[src/rtl/dram_io_burst_pkg.sv]
// -----------------------------------------------------------------------------
// dram_io_burst_pkg
// Shared types and constants for the DRAM I/O burst controller:
//   - state_e      : controller FSM states
//   - BL4_CYCLES   : cycles per BL4 burst (DDR, two beats per cycle)
//   - BL8_CYCLES   : cycles per BL8 burst
//   - RD_LAT_W     : width of the read-latency field
//   - last_beat()  : terminal value of the 2-bit beat counter for a burst length
// -----------------------------------------------------------------------------
package dram_io_burst_pkg;

  localparam int BL4_CYCLES = 2;
  localparam int BL8_CYCLES = 4;
  localparam int RD_LAT_W   = 3;

  typedef enum logic [2:0] {
    IDLE,
    WR_PRE,
    WR_BURST,
    WR_POST,
    TURN,
    RD_WAIT,
    RD_BURST
  } state_e;

  // The beat counter counts from 0 up to this value and stops; it never wraps.
  function automatic logic [1:0] last_beat(input logic bl_four);
    return bl_four ? 2'(BL4_CYCLES - 1) : 2'(BL8_CYCLES - 1);
  endfunction

endpackage

[src/rtl/dram_io_rr_arb.sv]
// -----------------------------------------------------------------------------
// dram_io_rr_arb
// Two-requester round-robin arbiter (write vs. read) with a last-grant flop.
// When both requests are pending, the type not granted last wins. After reset
// the last grant is taken as read, so the first contest goes to write.
//
// Ports:
//   rclk, arst_l     clock, asynchronous active-low reset
//   wr_req, rd_req   pending requests
//   take             the caller commits the current pick this cycle
//   pick_wr, pick_rd one-hot (or zero) combinational pick
// -----------------------------------------------------------------------------
module dram_io_rr_arb (
  input  logic rclk,
  input  logic arst_l,
  input  logic wr_req,
  input  logic rd_req,
  input  logic take,
  output logic pick_wr,
  output logic pick_rd
);

  logic last_rd;

  always_comb begin
    pick_wr = wr_req & (~rd_req | last_rd);
    pick_rd = rd_req & ~pick_wr;
  end

  // NOTE: sequential state uses non-blocking assignments so every flop samples
  // pre-edge values, independent of process ordering in simulation.
  always_ff @(posedge rclk or negedge arst_l) begin
    if (!arst_l) begin
      last_rd <= 1'b1;
    end else if (take && (pick_wr || pick_rd)) begin
      last_rd <= pick_rd;
    end
  end

endmodule

[src/rtl/dram_io_burst_ctl.sv]
// -----------------------------------------------------------------------------
// dram_io_burst_ctl
// Burst controller for a DDR dq pad slice. Arbitrates write/read burst
// requests, sequences write preamble/burst/postamble/turnaround and read
// latency/capture, and drives the pad-slice controls.
//
// Timing model:
//   - wr_gnt/rd_gnt are registered and pulse in the first cycle of WR_PRE or
//     RD_WAIT.
//   - Write-side pad outputs (drive_enable, drive_data, data_pos/neg) are
//     registered from the current state, so they appear one cycle after the
//     state that produced them; wr_data is consumed in each WR_BURST cycle.
//   - dqs_read (and pad_enable for reads) are registered from the next state,
//     so they line up with the RD_BURST cycles; read data is captured during
//     RD_BURST and presented with rd_vld one cycle later.
//   - Grants are blocked on the first edge after reset release.
//
// Ports:
//   rclk, arst_l                  clock, asynchronous active-low reset
//   wr_req, rd_req / wr_gnt, rd_gnt  request/grant handshake
//   burst_length_four, rd_lat     burst configuration, sampled at grant
//   wr_data                       write beat {neg[3:0], pos[3:0]}
//   data_pos, data_neg            nibbles to the dq pads
//   dram_io_drive_enable, dram_io_drive_data, dram_io_pad_enable, dqs_read
//   io_dram_data_in(_hi)          read nibbles from the pads
//   rd_data, rd_vld               captured read beat {hi, lo}
//   busy                          FSM is not in IDLE
//   wr_burst_cnt, rd_burst_cnt    saturating grant counters, present only when
//                                 DRAM_IO_BURST_CTL_STATS_EN is defined
// -----------------------------------------------------------------------------
module dram_io_burst_ctl
  import dram_io_burst_pkg::*;
#(
  parameter int RD_LAT_MAX = 7
) (
  input  logic                rclk,
  input  logic                arst_l,
  input  logic                wr_req,
  input  logic                rd_req,
  output logic                wr_gnt,
  output logic                rd_gnt,
  input  logic                burst_length_four,
  input  logic [RD_LAT_W-1:0] rd_lat,
  input  logic [7:0]          wr_data,
  output logic [3:0]          data_pos,
  output logic [3:0]          data_neg,
  output logic                dram_io_drive_enable,
  output logic                dram_io_drive_data,
  output logic                dram_io_pad_enable,
  output logic                dqs_read,
  input  logic [3:0]          io_dram_data_in,
  input  logic [3:0]          io_dram_data_in_hi,
  output logic [7:0]          rd_data,
  output logic                rd_vld,
  output logic                busy
`ifdef DRAM_IO_BURST_CTL_STATS_EN
  ,
  output logic [15:0]         wr_burst_cnt,
  output logic [15:0]         rd_burst_cnt
`endif
);

  state_e              state, next_state;
  logic                rst_done;
  logic [1:0]          beat, beat_d;
  logic [RD_LAT_W-1:0] lat_cnt, lat_cnt_d;
  logic                bl_four, bl_four_d;
  logic                pick_wr, pick_rd, fire, beat_end;
  logic [RD_LAT_W-1:0] rd_lat_clamped;

  logic       wr_gnt_d, rd_gnt_d;
  logic       drive_enable_d, drive_data_d, pad_enable_d, dqs_read_d;
  logic [3:0] data_pos_d, data_neg_d;
  logic [7:0] rd_data_d;
  logic       rd_vld_d;

  assign fire     = (state == IDLE) && rst_done && (wr_req || rd_req);
  assign beat_end = (beat == last_beat(bl_four));
  assign busy     = (state != IDLE);

  assign rd_lat_clamped = (int'(rd_lat) > RD_LAT_MAX) ? RD_LAT_W'(RD_LAT_MAX) : rd_lat;

  dram_io_rr_arb u_arb (
    .rclk    (rclk),
    .arst_l  (arst_l),
    .wr_req  (wr_req),
    .rd_req  (rd_req),
    .take    (fire),
    .pick_wr (pick_wr),
    .pick_rd (pick_rd)
  );

  // State register and burst bookkeeping. rst_done holds off grants on the
  // first edge after reset release.
  always_ff @(posedge rclk or negedge arst_l) begin
    if (!arst_l) begin
      state    <= IDLE;
      rst_done <= 1'b0;
      beat     <= '0;
      lat_cnt  <= '0;
      bl_four  <= 1'b0;
    end else begin
      state    <= next_state;
      rst_done <= 1'b1;
      beat     <= beat_d;
      lat_cnt  <= lat_cnt_d;
      bl_four  <= bl_four_d;
    end
  end

  // Next-state logic. Burst length and read latency are latched at grant so
  // changes on the inputs mid-burst do not disturb the burst in progress.
  // NOTE: every signal assigned here gets a default first, so no path can
  // leave it unassigned and infer a latch.
  always_comb begin
    next_state = state;
    beat_d     = beat;
    lat_cnt_d  = lat_cnt;
    bl_four_d  = bl_four;
    case (state)
      IDLE: begin
        if (fire) begin
          bl_four_d  = burst_length_four;
          lat_cnt_d  = rd_lat_clamped;
          beat_d     = '0;
          next_state = pick_wr ? WR_PRE : RD_WAIT;
        end
      end
      WR_PRE:   next_state = WR_BURST;
      WR_BURST: begin
        if (beat_end) begin
          beat_d     = '0;
          next_state = WR_POST;
        end else begin
          beat_d = beat + 2'd1;
        end
      end
      WR_POST:  next_state = TURN;
      TURN:     next_state = IDLE;
      RD_WAIT: begin
        if (lat_cnt == '0) begin
          next_state = RD_BURST;
        end else begin
          lat_cnt_d = lat_cnt - RD_LAT_W'(1);
        end
      end
      RD_BURST: begin
        if (beat_end) begin
          beat_d     = '0;
          next_state = IDLE;
        end else begin
          beat_d = beat + 2'd1;
        end
      end
      default:  next_state = IDLE;
    endcase
  end

  // Output decode: values loaded into the output registers at the next edge.
  always_comb begin
    wr_gnt_d       = fire && pick_wr;
    rd_gnt_d       = fire && pick_rd;
    drive_enable_d = (state == WR_PRE) || (state == WR_BURST) || (state == WR_POST);
    drive_data_d   = (state == WR_BURST);
    dqs_read_d     = (next_state == RD_BURST);
    pad_enable_d   = drive_enable_d || dqs_read_d;
    data_pos_d     = drive_data_d ? wr_data[3:0] : 4'h0;
    data_neg_d     = drive_data_d ? wr_data[7:4] : 4'h0;
    rd_vld_d       = (state == RD_BURST);
    rd_data_d      = rd_vld_d ? {io_dram_data_in_hi, io_dram_data_in} : rd_data;
  end

  always_ff @(posedge rclk or negedge arst_l) begin
    if (!arst_l) begin
      wr_gnt               <= 1'b0;
      rd_gnt               <= 1'b0;
      dram_io_drive_enable <= 1'b0;
      dram_io_drive_data   <= 1'b0;
      dram_io_pad_enable   <= 1'b0;
      dqs_read             <= 1'b0;
      data_pos             <= 4'h0;
      data_neg             <= 4'h0;
      rd_vld               <= 1'b0;
      rd_data              <= 8'h00;
    end else begin
      wr_gnt               <= wr_gnt_d;
      rd_gnt               <= rd_gnt_d;
      dram_io_drive_enable <= drive_enable_d;
      dram_io_drive_data   <= drive_data_d;
      dram_io_pad_enable   <= pad_enable_d;
      dqs_read             <= dqs_read_d;
      data_pos             <= data_pos_d;
      data_neg             <= data_neg_d;
      rd_vld               <= rd_vld_d;
      rd_data              <= rd_data_d;
    end
  end

`ifdef DRAM_IO_BURST_CTL_STATS_EN
  // Grant counters, saturating so a long run never wraps back to small values.
  always_ff @(posedge rclk or negedge arst_l) begin
    if (!arst_l) begin
      wr_burst_cnt <= 16'h0000;
      rd_burst_cnt <= 16'h0000;
    end else begin
      if (fire && pick_wr && (wr_burst_cnt != 16'hFFFF)) begin
        wr_burst_cnt <= wr_burst_cnt + 16'd1;
      end
      if (fire && pick_rd && (rd_burst_cnt != 16'hFFFF)) begin
        rd_burst_cnt <= rd_burst_cnt + 16'd1;
      end
    end
  end
`endif

endmodule

[config.mk]
export PLATFORM = ihp-sg13g2
export DESIGN_NAME = dram_io_burst_ctl
export DESIGN_NICKNAME = d
export VERILOG_FILES = /design/src/rtl/dram_io_burst_pkg.sv /design/src/rtl/dram_io_rr_arb.sv /design/src/rtl/dram_io_burst_ctl.sv
export SDC_FILE = /design/constraint.sdc
export NUM_CORES = 1
export LEC_CHECK = 0
export BUFFER_PORTS_ARGS = -buffer_cell sg13g2_buf_2
export CAP_MARGIN = 30
export CELL_PAD_IN_SITES_DETAIL_PLACEMENT = 0
export CELL_PAD_IN_SITES_GLOBAL_PLACEMENT = 2
export CORE_MARGIN = 17
export CORE_UTILIZATION = 27
export CTS_BUF_LIST = sg13g2_buf_4 sg13g2_buf_8
export CTS_CLUSTER_SIZE = 4
export DETAILED_ROUTE_END_ITERATION = 12
export GPL_ROUTABILITY_DRIVEN = 0
export PLACE_DENSITY_LB_ADDON = 0.1
export SLEW_MARGIN = 20
export SYNTH_ARGS = -nofsm -noshare
export SYNTH_HDL_FRONTEND = slang
export SYNTH_SLANG_ARGS = --single-unit
[constraint.sdc]
create_clock -name rclk -period 0.9 [get_ports rclk]
set_input_delay 0.135 -clock rclk [delete_from_list [all_inputs] [get_ports rclk]]
set_output_delay 0.135 -clock rclk [all_outputs]
set_load 0.01 [all_outputs]
==> results of run 1 <==
power by group through the flow:
| stage | Sequential [mW] | Combinational, mW | Clock, mW |
|---|---|---|---|
| 5_1_grt | 3.09 | 1.72 | 0.865 |
| 4_1_cts | 3.05 | 1.51 | 0.788 |
| 3_3_place_gp | 3.05 | 1.45 | 0 |
| 3_5_place_dp | 3.07 | 1.45 | 0 |
| 6_report | 3.05 | 1.57 | 0.754 |
| 2_1_floorplan | 3.11 | 0.725 | 0 |
cells in the final DEF (no fill, tap or decap), types with 4 or more instances in the layout:
cell type	n
buf_2	52
dfrbpq_1	31
buf_1	20
inv_1	16
buf_4	10
mux2_1	9
and2_1	8
nor2_1	7
o21ai_1	7
nand2_1	5
a21oi_1	5
buf_8	5
nand3_1	4
worst paths after layout:
path | end | cells after the start
setup / recovery | lat_cnt[1]$_DFFE_PN0P_ | 6
hold / removal | data_neg[1]$_DFF_PN0_ | 2
setup reg to reg | lat_cnt[1]$_DFFE_PN0P_ | 6
hold reg to reg | wr_gnt$_DFF_PN0_ | 1
max in group asynchronous | data_neg[2]$_DFF_PN0_ | 2
min in group asynchronous | lat_cnt[1]$_DFFE_PN0P_ | 2
worst max-delay path, stage by stage (launching register included):
cell	delay (ps)
dfrbpq_2	200
nor3_2	120
inv_2	50
nor3_2	110
buf_8	110
o21ai_1	60
a221oi_1	120
per-layer routing:
metal   part of all wire  global-route usage  routed length (microns)
Metal3              0.45             0.06935                     2275
Metal2              0.54              0.1024                     2711
Metal4            0.0032                   0                       16
Metal5                 0                   0                        0
layout make-up:
type                       count  area [sq um]  area share
clock inverter                 6         32.66    0.009524
sequential                    34          1671      0.4873
tie                            1         7.258    0.002116
clock buffer                   9         130.6     0.03810
multi-input combinational     70         776.6      0.2265
timing repair buffer          78         749.3      0.2185
inverter                      11         61.69     0.01799
metrics by stage:
step	TNS, ps	util
after floorplan	-359.7	-
after global placement	-15.35	0.3455
after detailed placement	-392.8	0.3455
after CTS	-15.02	0.3667
after global routing	-802.6	0.3743
final	-14.58	0.3743
timing repair:
item,CTS,global route
setup buffers,1,4
resized for setup,8,8
pin swaps,2,4
hold buffers,0,0
endpoints found under the setup margin,13,25
logic make-up (layout without fill, tap and decap cells):
group / after synthesis / count (layout) / share of synthesized area
mux: 10 / 10 / 0.07163
xor+xnor: 1 / 1 / 0.005674
buf+inv: 15 / 104 / 0.04894
compound gates: 19 / 19 / 0.07515
other cells: 1 / 1 / 0.002837
flops: 34 / 34 / 0.6511
simple gates: 40 / 40 / 0.1447
registers in the layout (all words and copies together), names as in the netlist, 2 cells and up:
name / flops
lat_cnt: 3
beat: 2
data_pos: 4
state: 3
rd_data: 8
data_neg: 4
==> run summary, run 1 <==
post-synthesis net count: 144
routed vias/inst: 5.043
FF+latch count, synth: 34
vias in the first global route: 1129
Max-Cap Viols: 0
clock-pin slew on the worst setup and hold paths: 50 ps
Hold Crit Start: wr_data[5]
Seq/Total Area, Yosys: 0.6511
final hold violation count: 0
Most used DFF post-synth: dfrbpq_1
core area: 9163 sq um
Synth cell types: 27
Clock power frac: 0.141
startpoint type of the worst setup path: register
CTS tree: built
status: complete, but fails checks
post-synth top area share: 0.6511
CP max FO: 8
Post-Place Worst Slack: -52.75 ps
crit end category: register
violated checks: setup timing
Worst R2R Setup Slack: -10 ps
max-fanout violation count: 0
Die X: 131.3 microns
grt ovf: 0
final cell count without fillers: 209
share of cells above drive strength 1: 0.3780
clock sink count: 34
NumNets Final: 229
FP Rows: 25
Tapcells: 0
highest clock rate: 1093 MHz
post-layout minimum cycle time: 914.6 ps
Avg Inst Size Synth: 21.32 sq um
die height: 131.3 microns
Ports: 48
post-route ant nets: 0
Global Route Usage Sum: 0.04195
unrepaired setup endpoints after global routing: true
placed insts: 190
most frequent cell after synthesis: dfrbpq_1
Pleak: 376.6 nW
Reg-to-Reg Start: state[0]$_DFF_PN0_
Design Area, Final: 3429 sq um
area delta synth->final: 34.04%
PnR worst setup slack: -14.58 ps
Mapped Area: 2558 sq um
Flop pwr share: 0.568
fillcell total: 599
Worst EP arrival: 1000 ps
Total Die Area: 17250 sq um
internal power: 4.103 mW
IO buf count: 47
Power Dens Cells: 1564 nW/um^2
deepest clock path buffer count: 2
Worst Clk Skew: 8.475 ps
final worst path period share: 1.016
measured slew at the worst slew-check pin: 197.2 ps
# DRC: 0
Initial Utilization: 0.2792
Combinational Power Share: 0.292
Hold Path Class: input pin to register
CP Data Required Time: 990 ps
Final Setup Violations: 1
VDD IR max: 9739 uV
DP Wirelength: 3867 microns
Switching Fraction: 0.2351
Clk Latency, worst-skew pair: 230 ps
Synth top cells by count: dfrbpq_1 (34), inv_1 (10), mux2_1 (9)
ANT cells: 0
Net Switching: 1.261 mW
Design Power: 5.364 mW
total number of vias: 1054
dominant cell type by area after synthesis: dfrbpq_1
worst hold slack: 56.91 ps
initial antenna violation count: 0
drt initial violations: 29
Crit Path Category: register to register
clk root buf: buf_4
Total Routed Length: 5002 microns
htree depth: 3
Synth warnings: 1
cts bufs inserted: 9
cells after synthesis: 120
DP Area: 3166 sq um
crit path from: state[0]$_DFF_PN0_
Area contributors post-synth: dfrbpq_1 (65%), mux2_1 (6.4%), and2_1 (2.8%), o21ai_1 (2.5%), inv_1 (2.1%)
first-pass GRT wire length: 7516 microns
Routed WL per cell: 23.93 microns
largest net degree at the start of global routing: 9
Max Slew Vio Count: 0
Rel. slew slack: 0.9214
First-pass DRT Iterations: 4
Power figures use the tool's default switching activity.
==> run 2: changes to the inputs <==
Settings changed: BUFFER_PORTS_ARGS -buffer_cell sg13g2_buf_2 to -buffer_cell sg13g2_buf_1.
==> run 2 against run 1 <==
Net effect: the run now ends clean; sequential power is essentially flat; fmax grew 1.9%; clock skew shrank 4.3 ps; clock-buffer cell count is the same; final area shrank 3.2%; clock power shrank 0.8%; critical path depth is the same; largest power group unchanged; sequential share of layout area grew 1.6 points.
==> run summary, run 2 (synthesis results as in run 1) <==
clk root buf: buf_4 (unchanged)
FP Rows: 25 (unchanged)
top flop regs: rd_data: 8 flops, data_neg: 4 flops, data_pos: 4 flops (unchanged)
clock sink count: 34 (unchanged)
highest clock rate: 1114 MHz (was 1093 MHz)
VDD IR max: 12980 uV (was 9739 uV)
Crit Path Category: register to register (unchanged)
final worst path period share: 0.9975 (was 1.016)
CTS tree: built (unchanged)
initial antenna violation count: 0 (unchanged)
Design Power: 5.199 mW (was 5.364 mW)
post-route ant nets: 0 (unchanged)
CP Data Required Time: 990 ps (about the same)
cts bufs inserted: 9 (unchanged)
vias in the first global route: 1127 (was 1129)
share of cells above drive strength 1: 0.1429 (was 0.3780)
crit-path leading delay family: simple AND/OR/NAND/NOR gates (unchanged)
ANT cells: 0 (unchanged)
core area: 9163 sq um (unchanged)
Global Route Usage Sum: 0.04095 (was 0.04195)
most frequent cells in the layout: buf_1 (69), dfrbpq_1 (31), inv_1 (16) (was buf_2 (52), dfrbpq_1 (31), buf_1 (20))
Max Slew Vio Count: 0 (unchanged)
largest net degree at the start of global routing: 9 (unchanged)
final cell count without fillers: 210 (was 209)
htree depth: 3 (unchanged)
Pleak: 375.7 nW (was 376.6 nW)
Total Die Area: 17250 sq um (unchanged)
Die X: 131.3 microns (unchanged)
max-fanout violation count: 0 (unchanged)
DP Wirelength: 3845 microns (was 3867 microns)
Critical-path top delay cell: dfrbpq_2 (unchanged)
status: finished, final reports clean (was complete, but fails checks)
first-pass GRT wire length: 7401 microns (was 7516 microns)
total number of vias: 1050 (was 1054)
area delta synth->final: 29.79% (was 34.04%)
Post-Place Worst Slack: -33.87 ps (was -52.75 ps)
grt ovf: 0 (unchanged)
Ports: 48 (unchanged)
clock-pin slew on the worst setup and hold paths: 40 ps (was 50 ps)
PnR worst setup slack: 2.209 ps (was -14.58 ps)
crit end category: register (unchanged)
deepest clock path buffer count: 2 (unchanged)
number of flip-flops in the largest register: 8 (unchanged)
NumNets Final: 230 (was 229)
IO buf count: 47 (unchanged)
final hold violation count: 0 (unchanged)
Hold Path Class: input pin to register (unchanged)
drt initial violations: 30 (was 29)
worst-path cell chain: nor3_2 -> inv_2 -> nor3_2 -> buf_8 -> o21ai_1 -> a221oi_1 (unchanged)
measured slew at the worst slew-check pin: 228.2 ps (was 197.2 ps)
CP max FO: 8 (unchanged)
Most flops, register: rd_data (unchanged)
Tapcells: 0 (unchanged)
hold_buf cts: 0 (unchanged)
post-layout minimum cycle time: 897.8 ps (was 914.6 ps)
Worst Clk Skew: 4.175 ps (was 8.475 ps)
die height: 131.3 microns (unchanged)
Power Dens Cells: 1566 nW/um^2 (was 1564 nW/um^2)
startpoint type of the worst setup path: register (unchanged)
worst path bufs/invs: 2 (unchanged)
Rel. slew slack: 0.9090 (was 0.9214)
# DRC: 0 (unchanged)
max incr delay on CP: 200 ps (about the same)
Clk Latency, worst-skew pair: 220 ps (was 230 ps)
commonest non-fill, non-tap cell in the layout: buf_1 (was buf_2)
routed vias/inst: 5.000 (was 5.043)
Worst EP arrival: 980 ps (was 1000 ps)
fillcell total: 607 (was 599)
Top cell by count, worst path: nor3_2 (unchanged)
unrepaired setup endpoints after global routing: true (unchanged)
First-pass DRT Iterations: 4 (unchanged)
Final Setup Violations: 0 (was 1)
Initial Utilization: 0.2792 (unchanged)
Max-Cap Viols: 0 (unchanged)
placed insts: 192 (was 190)
Total Routed Length: 4792 microns (was 5002 microns)
Routed WL per cell: 22.82 microns (was 23.93 microns)
-- run 2: worst paths after layout --
check | start | cells after the start | slack [ps] | endpoint
setup / recovery | state[1]$_DFF_PN0_ | 6 | 2 | lat_cnt[1]$_DFFE_PN0P_
hold / removal | wr_data[4] | 2 | 50 | data_neg[0]$_DFF_PN0_
setup reg to reg | state[1]$_DFF_PN0_ | 6 | 2 | lat_cnt[1]$_DFFE_PN0P_
hold reg to reg | u_arb.last_rd$_DFFE_PN1P_ | 1 | 310 | wr_gnt$_DFF_PN0_
max in group asynchronous | arst_l | 2 | 410 | data_pos[1]$_DFF_PN0_
min in group asynchronous | arst_l | 1 | 190 | state[0]$_DFF_PN0_
-- run 2: layout make-up --
type,instances,area (sq um),share of cell area
inverter,11,61.69,0.01858
tie,1,7.258,0.002186
timing repair buffer,79,645.9,0.1945
sequential,34,1671,0.5033
multi-input combinational,70,771.1,0.2322
clock buffer,9,130.6,0.03934
clock inverter,6,32.66,0.009836
-- run 2: report_power, final --
group	switching [mW]	total (mW)	internal [mW]
registers	0.200	3.04	2.84
logic	0.658	1.41	0.751
clock network	0.362	0.748	0.386
-- run 2: timing repair --
action	4_1_cts	5_1_grt
setup buffers	0	3
resized for setup	6	6
pin swaps	2	6
setup endpoints to repair	13	23
-- run 2: through the flow --
stage          hold slack, ps  cell area (sq um)  TNS, ps    util
2_1_floorplan           210.9               2558   -359.7       -
3_3_place_gp            281.4               3094   -19.19  0.3376
3_5_place_dp            280.5               3094   -178.2  0.3376
4_1_cts                 33.09               3273   -5.912  0.3572
5_1_grt                 26.85               3320   -357.8  0.3624
6_report                49.78               3320        0  0.3624
-- run 2: per-layer routing --
metal	GRT usage	wire (microns)	up-vias
Metal1	-	-	600
Metal5	0	0	-
Metal3	0.06669	2199	7
Metal2	0.1013	2544	443
Metal4	0	49	0
-- run 2: worst register-to-register path: cells and delay by family (launching register included) --
| kind | cells | stage delay [ps] |
|---|---|---|
| buffers and inverters | 2 | 160 |
| flip-flops | 1 | 200 |
| AND/OR/NAND/NOR | 2 | 230 |
| AO/OA/AOI/OAI | 2 | 180 |
==> run 3: changes to the inputs <==
Settings changed: RECOVER_POWER from default to 50.
==> run 3 against run 2 <==
Net effect: sequential share of layout area is 0.11 points higher; global-route usage stayed put; sequential power hardly changed; register-to-register slack hardly changed; non-clock buffer count stayed put; largest power group unchanged.
==> run summary, run 3 (synthesis results as in run 1) <==
VDD IR max: 12960 uV (was 12980 uV)
status: finished, final reports clean (unchanged)
Combinational Power Share: 0.271 (about the same)
largest net degree at the start of global routing: 9 (unchanged)
routed vias/inst: 5.000 (unchanged)
Hold Path Class: input pin to register (unchanged)
Design Power: 5.197 mW (was 5.199 mW)
final cell count without fillers: 210 (unchanged)
cts bufs inserted: 9 (unchanged)
Flop pwr share: 0.585 (about the same)
hold path depth: 2 (unchanged)
deepest clock path buffer count: 2 (unchanged)
Metal2 usage: 0.1013 (unchanged)
area of the multi-input gates: 771.1 sq um (unchanged)
highest clock rate: 1114 MHz (unchanged)
Rel. slew slack: 0.9090 (about the same)
final hold violation count: 0 (unchanged)
max-fanout violation count: 0 (unchanged)
vias in the first global route: 1127 (unchanged)
Routed WL per cell: 22.82 microns (unchanged)
Core Util, Final: 0.3616 (was 0.3624)
CTS tree: built (unchanged)
Initial Utilization: 0.2792 (unchanged)
startpoint type of the worst setup path: register (unchanged)
most frequent cells in the layout: buf_1 (70), dfrbpq_1 (31), inv_1 (16) (was buf_1 (69), dfrbpq_1 (31), inv_1 (16))
Total Die Area: 17250 sq um (unchanged)
placed insts: 192 (unchanged)
Top Usage Layer GRT: Metal2 (unchanged)
area delta synth->final: 29.50% (was 29.79%)
CP max FO: 8 (unchanged)
clock sink count: 34 (unchanged)
commonest non-fill, non-tap cell in the layout: buf_1 (unchanged)
IO buf count: 47 (unchanged)
crit end category: register (unchanged)
Power Dens Cells: 1569 nW/um^2 (was 1566 nW/um^2)
Worst EP arrival: 980 ps (about the same)
Clk Latency, worst-skew pair: 220 ps (about the same)
internal power: 3.977 mW (was 3.978 mW)
Post-Place Worst Slack: -33.87 ps (unchanged)
First-pass DRT Iterations: 4 (unchanged)
fillcell total: 607 (unchanged)
# DRC: 0 (unchanged)
Ports: 48 (unchanged)
PnR worst setup slack: 2.205 ps (was 2.209 ps)
grt ovf: 0 (unchanged)
core area: 9163 sq um (unchanged)
clk root buf: buf_4 (unchanged)
post-route ant nets: 0 (unchanged)
htree depth: 3 (unchanged)
final worst path period share: 0.9975 (about the same)
Pleak: 375.9 nW (was 375.7 nW)
share of cells above drive strength 1: 0.1381 (was 0.1429)
Max Slew Vio Count: 0 (unchanged)
Crit Path Category: register to register (unchanged)
NumNets Final: 230 (unchanged)
clock-pin slew on the worst setup and hold paths: 40 ps (about the same)
top flop regs: rd_data: 8 flops, data_neg: 4 flops, data_pos: 4 flops (unchanged)
post-layout minimum cycle time: 897.8 ps (about the same)
Design Area, Final: 3313 sq um (was 3320 sq um)
worst hold slack: 49.80 ps (was 49.78 ps)
unrepaired setup endpoints after global routing: true (unchanged)
Clock power frac: 0.144 (about the same)
initial antenna violation count: 0 (unchanged)
GR Metal4 Demand/Resource: 0 (unchanged)
Tapcells: 0 (unchanged)
Register Area: 1671 sq um (unchanged)
Max-Cap Viols: 0 (unchanged)
Die X: 131.3 microns (unchanged)
FP Rows: 25 (unchanged)
DP Wirelength: 3845 microns (unchanged)
number of flip-flops in the largest register: 8 (unchanged)
drt initial violations: 30 (unchanged)
hold_buf cts: 0 (unchanged)
Net Switching: 1.221 mW (about the same)
measured slew at the worst slew-check pin: 228.2 ps (about the same)
GRT Metal3 Usage: 0.06669 (unchanged)
total number of vias: 1050 (unchanged)
Most flops, register: rd_data (unchanged)
die height: 131.3 microns (unchanged)
Worst Clk Skew: 4.178 ps (was 4.175 ps)
DP Area: 3094 sq um (unchanged)
Global Route Usage Sum: 0.04095 (unchanged)
Switching Fraction: 0.2348 (about the same)
ANT cells: 0 (unchanged)
first-pass GRT wire length: 7401 microns (unchanged)
Final Setup Violations: 0 (unchanged)
Reg2Reg Depth: 6 (unchanged)
Total Routed Length: 4792 microns (unchanged)
CP Data Required Time: 990 ps (about the same)
setup_tns: 0 ps (unchanged)
## run 3: critical path, cell delays in order (launching register included)
cell	delay (ps)
dfrbpq_2	200
nor3_2	110
inv_2	50
nor3_2	120
buf_8	110
o21ai_1	60
a221oi_1	120
## run 3: final cells by class
type | count | area share
clock buffers | 9 | 0.03943
clock inverters | 6 | 0.009858
inverters | 11 | 0.01862
multi-input cells | 70 | 0.2327
flip-flops and latches | 34 | 0.5044
tie cells | 1 | 0.002191
repair buffers | 79 | 0.1928
## run 3: routing by layer
metal / wire length [microns] / vias to the layer above / share of wire
Metal4: 49 / 0 / 0.010
Metal3: 2199 / 7 / 0.46
Metal1: - / 600 / -
Metal5: 0 / - / 0
Metal2: 2543 / 443 / 0.53
## run 3: worst paths after layout
path	from	endpoint	slack, ps
max	state[1]$_DFF_PN0_	lat_cnt[1]$_DFFE_PN0P_	2
min	wr_data[4]	data_neg[0]$_DFF_PN0_	50
max reg2reg	state[1]$_DFF_PN0_	lat_cnt[1]$_DFFE_PN0P_	2
min reg2reg	u_arb.last_rd$_DFFE_PN1P_	wr_gnt$_DFF_PN0_	310
max in group asynchronous	arst_l	rd_data[4]$_DFFE_PN0P_	340
min in group asynchronous	arst_l	state[0]$_DFF_PN0_	190
## run 3: power groups by stage
stage | logic, mW | clock network (mW) | registers (mW)
detailed placement | 1.34 | 0 | 3.06
global placement | 1.34 | 0 | 3.05
floorplan | 0.725 | 0 | 3.11
CTS | 1.38 | 0.788 | 3.04
finish | 1.41 | 0.748 | 3.04
global route | 1.58 | 0.849 | 3.09
## run 3: what timing repair did
| action | 4_1_cts | 5_1_grt |
|---|---|---|
| pin swaps | 2 | 6 |
| resized for setup | 6 | 6 |
| setup buffers | 0 | 3 |
| endpoints found under the setup margin | 13 | 23 |
